--- src/rtl/pat_velocity_estimator.sv ---
// pat_velocity_estimator
// Derives the packed paddle velocity word and direction bits from successive
// packed paddle location samples. Each pair of samples yields one vel_valid
// pulse. If no sample arrives for TIMEOUT_CYC cycles, a zero-velocity pulse is
// emitted and the estimator drops its reference sample.
module pat_velocity_estimator #(
    parameter logic [10:0]      MAX_SPEED   = 11'd64,
    parameter int               CNT_W       = 24,
    parameter logic [CNT_W-1:0] TIMEOUT_CYC = 24'd5_000_000
) (
    input  logic        clk,
    input  logic        rst_n,          // active-high despite the name
    input  logic        sample_valid,
    input  logic [21:0] pat_location,
    output logic [31:0] pat_velocity,
    output logic        direction_x,
    output logic        direction_y,
    output logic        vel_valid,
    output logic        sample_overrun
);

    typedef enum logic [1:0] {
        S_EMPTY   = 2'd0,
        S_ARMED   = 2'd1,
        S_COMPUTE = 2'd2
    } state_t;

    localparam logic [CNT_W-1:0] LP_LAST = TIMEOUT_CYC - CNT_W'(1);

    state_t            r_state;
    state_t            w_state_nxt;
    logic              w_timeout;
    logic [21:0]       r_prev_loc;
    logic [21:0]       r_cur_loc;
    logic [CNT_W-1:0]  r_cnt;
    logic [31:0]       r_vel;
    logic              r_dir_x;
    logic              r_dir_y;
    logic              r_vel_valid;
    logic              r_overrun;

    logic signed [11:0] w_dx;
    logic signed [11:0] w_dy;
    logic [10:0]        w_mag_x;
    logic [10:0]        w_mag_y;

    // Absolute value of a signed delta, clamped to MAX_SPEED. Inputs are
    // differences of 11-bit unsigned values, so -2048 never occurs.
    function automatic logic [10:0] sat_mag(input logic signed [11:0] d);
        logic [11:0] a;
        a = (d < 0) ? 12'(-d) : 12'(d);
        if (a > {1'b0, MAX_SPEED})
            return MAX_SPEED;
        return a[10:0];
    endfunction

    // True signed differences; no modular wrap of screen coordinates.
    assign w_dx    = $signed({1'b0, r_cur_loc[21:11]}) - $signed({1'b0, r_prev_loc[21:11]});
    assign w_dy    = $signed({1'b0, r_cur_loc[10:0]})  - $signed({1'b0, r_prev_loc[10:0]});
    assign w_mag_x = sat_mag(w_dx);
    assign w_mag_y = sat_mag(w_dy);

    // State register.
    always_ff @(posedge clk or posedge rst_n) begin
        if (rst_n)
            r_state <= S_EMPTY;
        else
            r_state <= w_state_nxt;
    end

    // Next-state logic; a sample in ARMED takes priority over the timeout.
    always_comb begin
        w_state_nxt = r_state;
        w_timeout   = 1'b0;
        case (r_state)
            S_EMPTY: begin
                if (sample_valid)
                    w_state_nxt = S_ARMED;
            end
            S_ARMED: begin
                if (sample_valid) begin
                    w_state_nxt = S_COMPUTE;
                end else if (r_cnt == LP_LAST) begin
                    w_state_nxt = S_EMPTY;
                    w_timeout   = 1'b1;
                end
            end
            S_COMPUTE: begin
                w_state_nxt = S_ARMED;
            end
            default: begin
                w_state_nxt = S_EMPTY;
            end
        endcase
    end

    // Sample capture, timeout counting and registered outputs.
    always_ff @(posedge clk or posedge rst_n) begin
        if (rst_n) begin
            r_prev_loc  <= '0;
            r_cur_loc   <= '0;
            r_cnt       <= '0;
            r_vel       <= '0;
            r_dir_x     <= 1'b0;
            r_dir_y     <= 1'b0;
            r_vel_valid <= 1'b0;
            r_overrun   <= 1'b0;
        end else begin
            r_vel_valid <= 1'b0;
            case (r_state)
                S_EMPTY: begin
                    if (sample_valid) begin
                        r_prev_loc <= pat_location;
                        r_cnt      <= '0;
                    end
                end
                S_ARMED: begin
                    if (sample_valid) begin
                        r_cur_loc <= pat_location;
                        r_cnt     <= '0;
                    end else if (w_timeout) begin
                        r_cnt       <= '0;
                        r_vel       <= '0;
                        r_vel_valid <= 1'b1;
                    end else begin
                        r_cnt <= r_cnt + CNT_W'(1);
                    end
                end
                S_COMPUTE: begin
                    r_vel       <= {1'b0, w_mag_x, 5'b0, w_mag_y, 4'b0};
                    r_vel_valid <= 1'b1;
                    r_prev_loc  <= r_cur_loc;
                    if (w_dx > 0)
                        r_dir_x <= 1'b1;
                    else if (w_dx < 0)
                        r_dir_x <= 1'b0;
                    // y grows downward on screen, so a shrinking y means "up".
                    if (w_dy < 0)
                        r_dir_y <= 1'b1;
                    else if (w_dy > 0)
                        r_dir_y <= 1'b0;
                    if (sample_valid)
                        r_overrun <= 1'b1;
                end
                default: begin
                    r_cnt <= '0;
                end
            endcase
        end
    end

    assign pat_velocity   = r_vel;
    assign direction_x    = r_dir_x;
    assign direction_y    = r_dir_y;
    assign vel_valid      = r_vel_valid;
    assign sample_overrun = r_overrun;

endmodule

--- config.mk ---
export PLATFORM = ihp-sg13g2
export DESIGN_NAME = pat_velocity_estimator
export DESIGN_NICKNAME = d
export VERILOG_FILES = /design/src/rtl/pat_velocity_estimator.sv
export SDC_FILE = /design/constraint.sdc
export NUM_CORES = 1
export LEC_CHECK = 0
export BUFFER_PORTS_ARGS = -buffer_cell sg13g2_buf_2
export CAP_MARGIN = 20
export CORE_ASPECT_RATIO = 1.4
export CORE_MARGIN = 35
export CORE_UTILIZATION = 52
export DETAILED_ROUTE_END_ITERATION = 8
export GPL_TIMING_DRIVEN = 0
export PLACE_DENSITY = 0.73
export SLEW_MARGIN = 30
export SYNTH_ARGS = -nofsm -noshare
export SYNTH_HDL_FRONTEND = slang
export SYNTH_SLANG_ARGS = --single-unit
--- constraint.sdc ---
create_clock -name clk -period 6.5 [get_ports clk]
set_clock_uncertainty 0.05 [all_clocks]
set_input_delay 0.325 -clock clk [delete_from_list [all_inputs] [get_ports clk]]
set_output_delay 0.325 -clock clk [all_outputs]
set_load 0.01 [all_outputs]
==> Implementation_results.wiki, run 1 <==
{| class="wikitable"
! Metric !! Value
|-
| Status || finished with violations
|-
| Failing checks || max-fanout violations
|-
| Initial standard-cell utilization of the core || 53.54%
|-
| Count of buffers from port buffering || 42
|-
| Synth unique cells || 37
|-
| Clk Tree Root Cell || buf_8
|-
| Share of total power in the clock network || 17.8%
|-
| Number of fill cells in the layout || 1070
|-
| Share of final-layout standard cells stronger than drive strength 1 || 9.989%
|-
| Half-perimeter wire length after detailed placement || about 19000 µm
|-
| Global-route wire length before repair || roughly 37000 µm
|-
| Fmax || 0.4317 GHz
|-
| Overall track demand over capacity in global routing || 6.839%
|-
| Synthesized instance count || around 760
|-
| Sequential area share after synthesis || 39.71%
|-
| Post-layout power || between 3 and 4 mW
|-
| Top FF cell, synth || dfrbpq_1
|-
| Number of nets at the end of the flow || 910
|-
| Final Core Density || a little over 60%
|-
| Max Transition Viols Final || 0
|-
| Clock Latency Late Sink || 0.30 ns
|-
| Class of the worst hold path || input pin to register
|-
| Last weighted congestion value of the routability-driven placer || 0.5373
|-
| Quantity of hold-fixing buffers added after cts || 0
|-
| Part of the power in registers || 35.1%
|-
| Total vias in the final route || 5826
|-
| Floorplan Core Area || 20280 µm²
|-
| Cts bufs inserted || 17
|-
| Worst reg2reg startpoint || r_cur_loc[14]$_DFFE_PP0P_
|-
| Data arrival at the endpoint of the critical path || 2.44 ns
|-
| Overall overflow remaining after global route || 0
|-
| Number of failing hold endpoints at the final stage || 0
|-
| Diodes inserted || 0
|-
| Worst supply voltage drop on vdd || 8.924 mV
|-
| Register bit count reported by yosys || a little under 90
|-
| Crit. Startpoint || r_cur_loc[14]$_DFFE_PP0P_
|-
| # Taps || 0
|-
| Max Cap Violations || 0
|-
| Largest fanout on the critical path || 8
|-
| Metal3 Wirelength || roughly 10000 µm
|-
| Routed length on Metal2 || 12210 µm
|-
| Synth warn || 1
|-
| Total wire length || 23740 µm
|-
| Critical Path Sink Type || register
|-
| Resized cells post-CTS || 0
|-
| Worst hold slack after final layout || 0.1771 ns
|-
| Share of the clock period used by the worst path after layout || 35.64%
|-
| Power density over the cells || 247.1 nW/µm²
|-
| Net Sw Power || 1.090 mW
|-
| Combinational share of power || 47.1%
|-
| Final non-filler cell total || 891
|-
| Placement-stage cell area || roughly 12000 µm²
|-
| Final critical delay including setup and external delays || 2.317 ns
|-
| Maximum count of clock buffers along a single path || 2
|-
| Data required time of the worst path || around 6.6 ns
|-
| CTS H-tree depth || 4
|-
| Final Cell Area || 12470 µm²
|-
| Clock tree from TritonCTS || done
|-
| Number of instances in the placed design || 866
|-
| Top library cells by usage in the layout, fill and taps aside || o21ai_1, buf_1, dfrbpq_1
|-
| Fin worst setup slack || ~4.2 ns
|-
| IO Count || 61
|-
| Critical Setup Path Class || register to register
|-
| Pins over their fanout limit || 1
|-
| Floorplan die height || 241.0 µm
|-
| Pre-CTS setup slack || ~4.2 ns
|-
| Leading cell type in the layout, fill and taps excluded || o21ai_1
|-
| Startpoint kind of the worst setup timing path || register
|-
| RSZ-0062 raised after global routing || no
|-
| Residual DRC count || 0
|-
| Antenna violations before repair || 0
|-
| Routed wire length on Metal4 || 1473 µm
|-
| Post CTS Setup Buffer Count || 0
|-
| Standard-cell rows || 44
|-
| DRC violation total after the first TritonRoute iteration || roughly 410
|-
| Area enclosed by the die boundary || 46300 µm²
|-
| Tightest Pin Transition || approximately 0.42 ns
|-
| Final count of negative-setup-slack endpoints || 0
|-
| Worst Min Path Start || pat_location[0]
|-
| Area growth from synthesis to final layout || 14.82%
|-
| Detailed-route wire length per cell || 26.65 µm
|-
| Average cell area after synthesis || about 14 µm²
|-
| Clock transition at the registers of the reported paths || 0.03 ns
|-
| Worst max-slew margin expressed relative to the limit || 83.30%
|-
| Number of global-route vias before repair || approximately 5600
|-
| Cell Int Power || 1.990 mW
|-
| Per-cell via count in the routed design || 6.539
|-
| Leakage || 564.9 nW
|-
| Sink Count || 88
|-
| Horizontal die dimension || around 190 µm
|-
| Maximum number of pins on one net before global-route repair || 17
|-
| Switching share of power || between 30% and 40%
|-
| Number of antenna-violating nets in the routed design || 0
|-
| Total Negative Setup Slacks || 0 ns
|-
| Post-synthesis cell area || 10860 µm²
|-
| Length of the first detailed-routing pass in iterations || 5
|}
==> flip-flops by register name, indices dropped and copies added, names as in the netlist <==
signal / cells
r_cnt: 24
r_cur_loc: 22
r_prev_loc: 22
pat_velocity: 14
r_state: 2
direction_x: 1
direction_y: 1
sample_overrun: 1
vel_valid: 1
==> cells by family after synthesis <==
group	share of synthesized area [%]
and+or+nand+nor	24.97
AOI/OAI and AO/OA	18.88
buffers and inverters	7.955
DFF	39.71
muxes	5.348
xor gates and xnor gates	3.075
other	0.06685
==> layout make-up <==
class | count | area, µm² | area share [%]
multi-input cells | 563 | 5675 | 45.52
plain buffers | 80 | 689.5 | 5.531
inverters | 32 | 174.2 | 1.397
flip-flops and latches | 88 | 4311 | 34.58
tie cells | 18 | 130.6 | 1.048
clock inverters | 8 | 43.55 | 0.3493
repair buffers | 85 | 693.1 | 5.560
clock buffers | 17 | 749.3 | 6.011
==> critical path, stage by stage, from the launching register on <==
cell,delay [ns]
dfrbpq_1,0.23
nor2b_1,0.10
or2_1,0.12
a221oi_1,0.15
buf_1,0.20
or4_1,0.14
nand4_1,0.22
nand4_1,0.11
nand4_1,0.16
buf_2,0.14
buf_1,0.15
and2_1,0.10
a22oi_1,0.07
buf_1,0.16
o21ai_1,0.09
==> metal layers <==
layer	vias to the layer above	share of wire, %	GRT usage (%)
Metal5	-	0.055	0
Metal4	2	6.2	0.1031
Metal3	264	42	10.37
Metal2	2621	51	17.59
Metal1	2939	-	-
==> path summary, 6_finish.rpt <==
| check | end | slack, ns | cells past startpoint |
|---|---|---|---|
| worst max-delay path | pat_velocity[22]$_DFFE_PP0P_ | 4.18 | 14 |
| max in group asynchronous | pat_velocity[21]$_DFFE_PP0P_ | 5.31 | 6 |
| worst min register to register | pat_velocity[9]$_DFFE_PP0P_ | 0.23 | 2 |
| worst max register to register | pat_velocity[22]$_DFFE_PP0P_ | 4.18 | 14 |
| worst min-delay path | r_cur_loc[0]$_DFFE_PP0P_ | 0.18 | 2 |
| min in group asynchronous | r_prev_loc[18]$_DFFE_PP0P_ | 0.39 | 3 |
==> power by group through the flow <==
| stage | clock network (mW) | registers, mW | logic [mW] |
|---|---|---|---|
| finish | 0.548 | 1.08 | 1.45 |
| global placement | 0 | 1.08 | 1.33 |
| CTS | 0.555 | 1.08 | 1.44 |
| detailed placement | 0 | 1.09 | 1.43 |
| floorplan | 0 | 1.08 | 1.08 |
| global route | 0.574 | 1.10 | 1.60 |
==> synthesized netlist by cell type, types with 6 or more instances <==
master    instances  area (µm²)
mux2_1           32       580.6
a21oi_1          31       281.2
dfrbpq_1         88        4311
xnor2_1          18       261.3
buf_1            58       420.9
nand4_1          11       119.8
buf_2            16       145.2
o21ai_1         108       979.8
a221oi_1         18       261.3
nand2_1          84       609.6
nor4_1           13       141.5
nor2_1           42       304.8
a22oi_1          24       260.4
and3_1            7       88.91
or4_1             6       87.09
nand2b_1         36       326.6
a21o_1           21       266.7
inv_1            32       174.2
nor2b_1          25       226.8
and2_1           19       172.4
nor3_1           15       136.1
nand3_1          29       263.1
Power figures use the tool's default switching activity.
==> run 2: changes to the inputs <==
--- a/config.mk
+++ b/config.mk
@@ -5,6 +5,7 @@
 export SDC_FILE = /design/constraint.sdc
 export NUM_CORES = 1
 export LEC_CHECK = 0
+export ABC_AREA = 1
 export BUFFER_PORTS_ARGS = -buffer_cell sg13g2_buf_2
 export CAP_MARGIN = 20
 export CORE_ASPECT_RATIO = 1.4
@@ -12,7 +13,7 @@
 export CORE_UTILIZATION = 52
 export DETAILED_ROUTE_END_ITERATION = 8
 export GPL_TIMING_DRIVEN = 0
-export PLACE_DENSITY = 0.73
+export PLACE_DENSITY = 0.77
 export SLEW_MARGIN = 30
 export SYNTH_ARGS = -nofsm -noshare
 export SYNTH_HDL_FRONTEND = slang
==> constraint.sdc (replaced) <==
create_clock -name clk -period 2.06 [get_ports clk]
set_clock_uncertainty 0.05 [all_clocks]
set_input_delay 0.103 -clock clk [delete_from_list [all_inputs] [get_ports clk]]
set_output_delay 0.103 -clock clk [all_outputs]
set_load 0.01 [all_outputs]
==> Implementation_results.wiki, run 2 <==
{| class="wikitable"
! Metric !! Value
|-
| DRC violation total after the first TritonRoute iteration || 286
|-
| Synthesized instance count || about 710
|-
| Clock transition at the registers of the reported paths || 0.03 ns
|-
| Share of the clock period used by the worst path after layout || 108.5%
|-
| Detailed-route wire length per cell || ~23 µm
|-
| Most numerous cell types in the synthesized netlist || nand2_1, inv_1, o21ai_1
|-
| Fmax || 0.4476 GHz
|-
| Number of nets at the end of the flow || 917
|-
| Post-synthesis cell area || around 9500 µm²
|-
| Number of failing hold endpoints at the final stage || 0
|-
| Portion of synthesized cell area occupied by the leading cell type || between 40% and 50%
|-
| Critical Setup Path Class || register to register
|-
| Leading cell type in the layout, fill and taps excluded || nand2_1
|-
| Final Core Density || 67.17%
|-
| Largest fanout on the critical path || 3
|-
| Ranking of synthesized cells by area || dfrbpq_1, nand2_1, o21ai_1
|-
| Clock tree from TritonCTS || done
|-
| Power density over the cells || about 740 nW/µm²
|-
| Cell seen most often among critical-path stages || buf_1
|-
| Max stage delay cell, worst path || dfrbpq_2
|-
| Horizontal die dimension || 184.2 µm
|-
| Cell family with most CP delay || buffers and inverters
|-
| Standard-cell rows || 41
|-
| Top FF cell, synth || dfrbpq_1
|-
| Half-perimeter wire length after detailed placement || 15690 µm
|-
| Number of global-route vias before repair || 4966
|-
| Average cell area after synthesis || 13.32 µm²
|-
| Leakage || 430.5 nW
|-
| Count of buffers from port buffering || 42
|-
| Startpoint kind of the worst setup timing path || register
|-
| Total vias in the final route || about 5200
|-
| Max Transition Viols Final || 0
|-
| Area growth from synthesis to final layout || 24.70%
|-
| Pins over their fanout limit || 1
|-
| Synth unique cells || 29
|-
| Cts bufs inserted || 17
|-
| Failing checks || max-fanout violations, negative setup slack
|-
| Tightest Pin Transition || 0.2556 ns
|-
| Class of the worst hold path || register to register
|-
| Crit-path max cell delay || 0.19 ns
|-
| Floorplan Core Area || 17630 µm²
|-
| # Taps || 0
|-
| Worst supply voltage drop on vdd || about 10 mV
|-
| Status || finished with violations
|-
| CTS H-tree depth || 4
|-
| Number of fill cells in the layout || 902
|-
| Area enclosed by the die boundary || 42350 µm²
|-
| Worst max-slew margin expressed relative to the limit || 89.81%
|-
| Critical Path Sink Type || register
|-
| Total wire length || 20980 µm
|-
| Clk Tree Root Cell || buf_8
|-
| Antenna violations before repair || 0
|-
| Share of final-layout standard cells stronger than drive strength 1 || 11.80%
|-
| Clock Latency Late Sink || 0.29 ns
|-
| Global-route wire length before repair || 31330 µm
|-
| Initial standard-cell utilization of the core || 53.86%
|-
| Synth warn || 1
|-
| Max Cap Violations || 0
|-
| Maximum number of pins on one net before global-route repair || 17
|-
| Number of antenna-violating nets in the routed design || 0
|-
| Maximum count of clock buffers along a single path || 2
|-
| Post-layout power || 8.816 mW
|-
| Reg2Reg Depth || 23
|-
| Length of the first detailed-routing pass in iterations || 4
|-
| RSZ-0062 raised after global routing || yes
|-
| Final critical delay including setup and external delays || 2.234 ns
|-
| Top library cells by usage in the layout, fill and taps aside || nand2_1, buf_1, inv_1
|-
| Floorplan die height || between 200 and 250 µm
|-
| Data arrival at the endpoint of the critical path || 2.34 ns
|-
| Final non-filler cell total || 898
|-
| Number of cells on the worst hold path || 2
|-
| Overall overflow remaining after global route || 0
|-
| Per-cell via count in the routed design || 5.811
|-
| Max FFs per register || 24
|-
| Path length in cells of the critical path || 23
|-
| IO Count || 61
|-
| Most numerous cell in the Yosys netlist || nand2_1
|-
| Register bit count reported by yosys || 88
|-
| Largest registers || r_cnt (24), r_cur_loc (22), r_prev_loc (22)
|-
| Final count of negative-setup-slack endpoints || 2
|-
| Number of instances in the placed design || 807
|-
| Data required time of the worst path || 2.17 ns
|-
| Sequential area share after synthesis || 45.40%
|-
| Overall track demand over capacity in global routing || 6.400%
|-
| Fin worst setup slack || -0.1744 ns
|-
| Last weighted congestion value of the routability-driven placer || 0.5049
|-
| Register containing the most flip-flops in the final layout || r_cnt
|-
| Sink Count || 88
|-
| Residual DRC count || 0
|-
| Diodes inserted || 0
|-
| Cell type contributing the most total cell area after synthesis || dfrbpq_1
|-
| Crit-path cells || nand3_1 -> nor2_2 -> nand3_1 -> buf_1 -> buf_2 -> nor3_2 -> nand3_1 -> buf_1 -> buf_1 -> buf_1 -> buf_1 -> buf_1 -> buf_1 -> buf_1 -> buf_1 -> buf_1 -> buf_1 -> buf_1 -> buf_1 -> buf_1 -> nand2_1 -> nand3_1 -> o21ai_1
|-
| Crit path buf inv count || 15
|}
-- run 2: cell types whose count changed after synthesis, moves of 23 or more --
cell | previous run | this run
inv_1 | 32 | 104
nand2_1 | 84 | 148
nor2_1 | 42 | 75
mux2_1 | 32 | 1
nand2b_1 | 36 | 10
a21oi_1 | 31 | 8
-- run 2: worst register-to-register path, stage delays in order, from the launching register on --
cell      delay (ns)
dfrbpq_2        0.19
nand3_1         0.14
nor2_2          0.10
nand3_1         0.12
buf_1           0.10
buf_2           0.08
nor3_2          0.07
nand3_1         0.14
buf_1           0.12
buf_1           0.09
buf_1           0.07
buf_1           0.06
buf_1           0.06
buf_1           0.06
buf_1           0.06
buf_1           0.06
buf_1           0.06
buf_1           0.06
buf_1           0.08
buf_1           0.08
buf_1           0.06
nand2_1         0.04
nand3_1         0.07
o21ai_1         0.06
-- run 2: what timing repair did --
item	CTS	global route
setup endpoints to repair	4	21
gates resized for setup	0	31
hold buffers	23	0
pin swaps	4	21
setup buffers	6	37
endpoints found under the hold margin	24	0
-- run 2: kinds of logic after synthesis --
logic type                Yosys count  share of synthesized area (%)
and+or+nand+nor                   320                          27.23
buffers and inverters             143                          8.942
AOI/OAI and AO/OA                 126                          12.97
DFF                                88                          45.40
xor gates and xnor gates           34                          5.197
muxes                               1                         0.1911
other                               1                        0.07642
-- run 2: final timing paths --
path                                          from                    endpoint  slack [ns]
setup / recovery              r_cnt[1]$_DFFE_PP0P_       r_cnt[10]$_DFFE_PP0P_       -0.17
hold / removal             direction_y$_DFFE_PP0P_     direction_y$_DFFE_PP0P_        0.24
setup reg to reg              r_cnt[1]$_DFFE_PP0P_       r_cnt[10]$_DFFE_PP0P_       -0.17
hold reg to reg            direction_y$_DFFE_PP0P_     direction_y$_DFFE_PP0P_        0.24
max in group asynchronous                    rst_n        r_cnt[9]$_DFFE_PP0P_        1.27
min in group asynchronous                    rst_n  r_prev_loc[18]$_DFFE_PP0P_        0.26
-- run 2: cell type report --
cell class	instances	area (µm²)	share of cell area (%)
clock buffers	17	749.3	6.328
multi-input cells	481	4420	37.32
clock inverters	8	43.55	0.3677
plain buffers	37	268.5	2.268
tie cells	18	130.6	1.103
flip-flops and latches	88	4315	36.43
repair buffers	143	1326	11.20
inverters	106	589.7	4.979
-- run 2: metal layers --
| metal | global-route usage (%) | wire, µm | vias up |
|---|---|---|---|
| Metal2 | 16.85 | 11410 | 2340 |
| Metal3 | 9.305 | 8285 | 198 |
| Metal5 | 0 | 18 | - |
| Metal4 | 0.3028 | 1269 | 2 |
| Metal1 | - | - | 2678 |
-- run 2: where the power goes --
group / total [mW] / switching, mW / internal [mW]
Clock: 1.71 / 0.533 / 1.17
Sequential: 3.33 / 0.214 / 3.12
Combinational: 3.78 / 2.34 / 1.44
Total: 8.82 / 3.08 / 5.73
-- run 2: per-stage QoR --
stage / instance area, µm² / setup slack [ns] / TNS, ns / hold slack (ns)
floorplan: 9620 / 0.1777 / 0 / 0.1524
CTS: 11470 / 0.01844 / 0 / 0.2134
detailed placement: 10260 / -0.2078 / -0.4786 / 0.2310
global route: 11840 / -0.3382 / -1.728 / 0.2460
finish: 11840 / -0.1744 / -0.1906 / 0.2350
global placement: 10000 / -0.4125 / -34.54 / 0.2246
==> run 3: changes to the inputs <==
--- a/config.mk
+++ b/config.mk
@@ -5,15 +5,15 @@
 export SDC_FILE = /design/constraint.sdc
 export NUM_CORES = 1
 export LEC_CHECK = 0
-export ABC_AREA = 1
 export BUFFER_PORTS_ARGS = -buffer_cell sg13g2_buf_2
 export CAP_MARGIN = 20
 export CORE_ASPECT_RATIO = 1.4
 export CORE_MARGIN = 35
 export CORE_UTILIZATION = 52
 export DETAILED_ROUTE_END_ITERATION = 8
+export GPL_ROUTABILITY_DRIVEN = 1
 export GPL_TIMING_DRIVEN = 0
-export PLACE_DENSITY = 0.77
+export PLACE_DENSITY = 0.76
 export SLEW_MARGIN = 30
 export SYNTH_ARGS = -nofsm -noshare
 export SYNTH_HDL_FRONTEND = slang
==> Implementation_results.wiki, run 3 (synthesis results as in run 1) <==
{| class="wikitable"
! Metric !! Value
|-
| Status || finished with violations
|-
| Failing checks || max-fanout violations, negative setup slack
|-
| Power density over the cells || a little under 800 nW/µm²
|-
| Class of the worst hold path || input pin to asynchronous set/reset pin
|-
| Final Core Density || 66.30%
|-
| Number of antenna-violating nets in the routed design || 0
|-
| Residual DRC count || 0
|-
| Final count of negative-setup-slack endpoints || 1
|-
| # Taps || 0
|-
| Max Cap Violations || 0
|-
| Horizontal die dimension || 192.1 µm
|-
| Leakage || 519.0 nW
|-
| Clk Tree Root Cell || buf_8
|-
| Fin worst setup slack || -0.001445 ns
|-
| Detailed-route wire length per cell || between 20 and 30 µm
|-
| Largest registers || r_cnt (24), r_cur_loc (22), r_prev_loc (22)
|-
| Clock tree from TritonCTS || done
|-
| Initial standard-cell utilization of the core || 53.54%
|-
| Worst supply voltage drop on vdd || 18.58 mV
|-
| Max Transition Viols Final || 0
|-
| Area enclosed by the die boundary || 46300 µm²
|-
| CTS H-tree depth || 4
|-
| Overall overflow remaining after global route || 0
|-
| Area growth from synthesis to final layout || 23.83%
|-
| Last weighted congestion value of the routability-driven placer || between 0.5 and 0.6
|-
| Worst reg2reg startpoint || r_cur_loc[5]$_DFFE_PP0P_
|-
| Number of global-route vias before repair || just under 6000
|-
| Number of instances in the placed design || about 870
|-
| Floorplan die height || approximately 240 µm
|-
| Total vias in the final route || 6292
|-
| Fmax || around 0.49 GHz
|-
| Length of the first detailed-routing pass in iterations || 5
|-
| Leading cell type in the layout, fill and taps excluded || buf_1
|-
| Antenna violations before repair || 0
|-
| Total area of multi-input combinational cells || 5826 µm²
|-
| Placement-stage cell area || 11670 µm²
|-
| Maximum number of pins on one net before global-route repair || 17
|-
| Number of nets at the end of the flow || approximately 980
|-
| Worst max-slew margin expressed relative to the limit || 88.68%
|-
| Setup slack on the worst flop-to-flop path || -0.001 ns
|-
| Top library cells by usage in the layout, fill and taps aside || buf_1, o21ai_1, dfrbpq_1
|-
| Sink Count || 88
|-
| Number of failing hold endpoints at the final stage || 0
|-
| Number of fill cells in the layout || 1007
|-
| Reg2Reg Depth || 15
|-
| Data arrival at the endpoint of the critical path || 2.18 ns
|-
| Footprint of the flip-flops and latches || 4322 µm²
|-
| Tightest Pin Transition || 0.2839 ns
|-
| Clock transition at the registers of the reported paths || 0.03 ns
|-
| Per-cell via count in the routed design || 6.534
|-
| Maximum count of clock buffers along a single path || 2
|-
| Half-perimeter wire length after detailed placement || 18600 µm
|-
| Share of final-layout standard cells stronger than drive strength 1 || roughly 14%
|-
| Data required time of the worst path || 2.17 ns
|-
| Pins over their fanout limit || 1
|-
| Cts bufs inserted || 17
|-
| Clock Latency Late Sink || approximately 0.30 ns
|-
| Critical Setup Path Class || register to register
|-
| Critical Path Sink Type || register
|-
| Final Cell Area || 13440 µm²
|-
| IO Count || just over 60
|-
| Largest fanout on the critical path || 8
|-
| Count of buffers from port buffering || 42
|-
| Reg-to-reg endpoint || pat_velocity[6]$_DFFE_PP0P_
|-
| Startpoint kind of the worst setup timing path || register
|-
| Max FFs per register || 24
|-
| Diodes inserted || 0
|-
| Register containing the most flip-flops in the final layout || r_cnt
|-
| Total wire length || 25150 µm
|-
| Overall track demand over capacity in global routing || 7.000%
|-
| Floorplan Core Area || 20280 µm²
|-
| DRC violation total after the first TritonRoute iteration || 506
|-
| Standard-cell rows || 44
|-
| Final non-filler cell total || 963
|-
| Final critical delay including setup and external delays || 2.061 ns
|-
| RSZ-0062 raised after global routing || yes
|-
| Global-route wire length before repair || 38100 µm
|-
| Share of the clock period used by the worst path after layout || 100.1%
|}
## run 3: cell count changes in the layout (fill, tap and decap cells not counted), moves of 21 or more
cell,delta
buf_1,+27
nand2_1,-54
mux2_1,+31
a22oi_1,+21
nand2b_1,+24
nor2_1,-28
inv_1,-67
## run 3: layer usage
metal	GRT usage, %	up-vias	routed length (µm)
Metal1	-	3090	-
Metal2	18.72	2887	13240
Metal3	9.908	313	10130
Metal4	0.2811	2	1775
Metal5	0	-	5
## run 3: per-stage QoR
step | setup slack (ns) | total power, mW | hold WS, ns | setup TNS (ns)
final | -0.001445 | 10.37 | 0.2235 | -0.001445
after detailed placement | -0.1707 | 7.914 | 0.2263 | -1.930
after CTS | 0.001459 | 9.916 | 0.2104 | 0
after global routing | -0.1284 | 11.01 | 0.2231 | -0.9586
after global placement | -0.4360 | 7.591 | 0.2210 | -35.60
after floorplan | 0.01561 | 6.816 | 0.1775 | 0
## run 3: final cells by class
cell class	instances	area share [%]
sequential	88	32.15
clock inverter	8	0.3239
tie	18	0.9717
inverter	32	1.296
multi-input combinational	563	43.33
clock buffer	17	5.574
buffer	70	4.494
timing repair buffer	167	11.86
## run 3: worst max-delay path by stage
| stage | start | end | slack, ns | cells after the start |
|---|---|---|---|---|
| finish | r_cur_loc[5]$_DFFE_PP0P_ | pat_velocity[6]$_DFFE_PP0P_ | -0.001 | 15 |
| CTS | r_prev_loc[5]$_DFFE_PP0P_ | pat_velocity[6]$_DFFE_PP0P_ | 0.001 | 14 |
| detailed placement | r_cur_loc[3]$_DFFE_PP0P_ | pat_velocity[6]$_DFFE_PP0P_ | -0.17 | 15 |
| global route | r_cur_loc[5]$_DFFE_PP0P_ | pat_velocity[4]$_DFFE_PP0P_ | -0.13 | 14 |
| floorplan | r_cnt[0]$_DFFE_PP0P_ | r_cnt[23]$_DFFE_PP0P_ | 0.02 | 15 |
| global placement | rst_n | pat_velocity[7]$_DFFE_PP0P_ | -0.44 | 2 |
## run 3: worst max-delay path, stage by stage (launching register included)
cell      delay (ns)
dfrbpq_2        0.21
buf_8           0.09
nand2b_1        0.09
and2_2          0.13
buf_1           0.08
nand3_1         0.08
o21ai_1         0.11
buf_2           0.12
buf_1           0.08
nand2_1         0.07
a221oi_1        0.26
nor2_2          0.08
and4_1          0.11
or4_1           0.21
buf_8           0.09
o21ai_1         0.07
## run 3: timing repair
item,CTS,global route
hold buffers,23,0
pin swaps,15,37
resized for setup,19,39
endpoints found under the setup margin,17,19
setup buffers,30,31
endpoints found under the hold margin,45,0
## run 3: power breakdown
group / internal, mW / total, mW / switching [mW]
Sequential: 3.16 / 3.47 / 0.306
Clock: 1.17 / 1.72 / 0.546
Combinational: 2.37 / 5.18 / 2.82
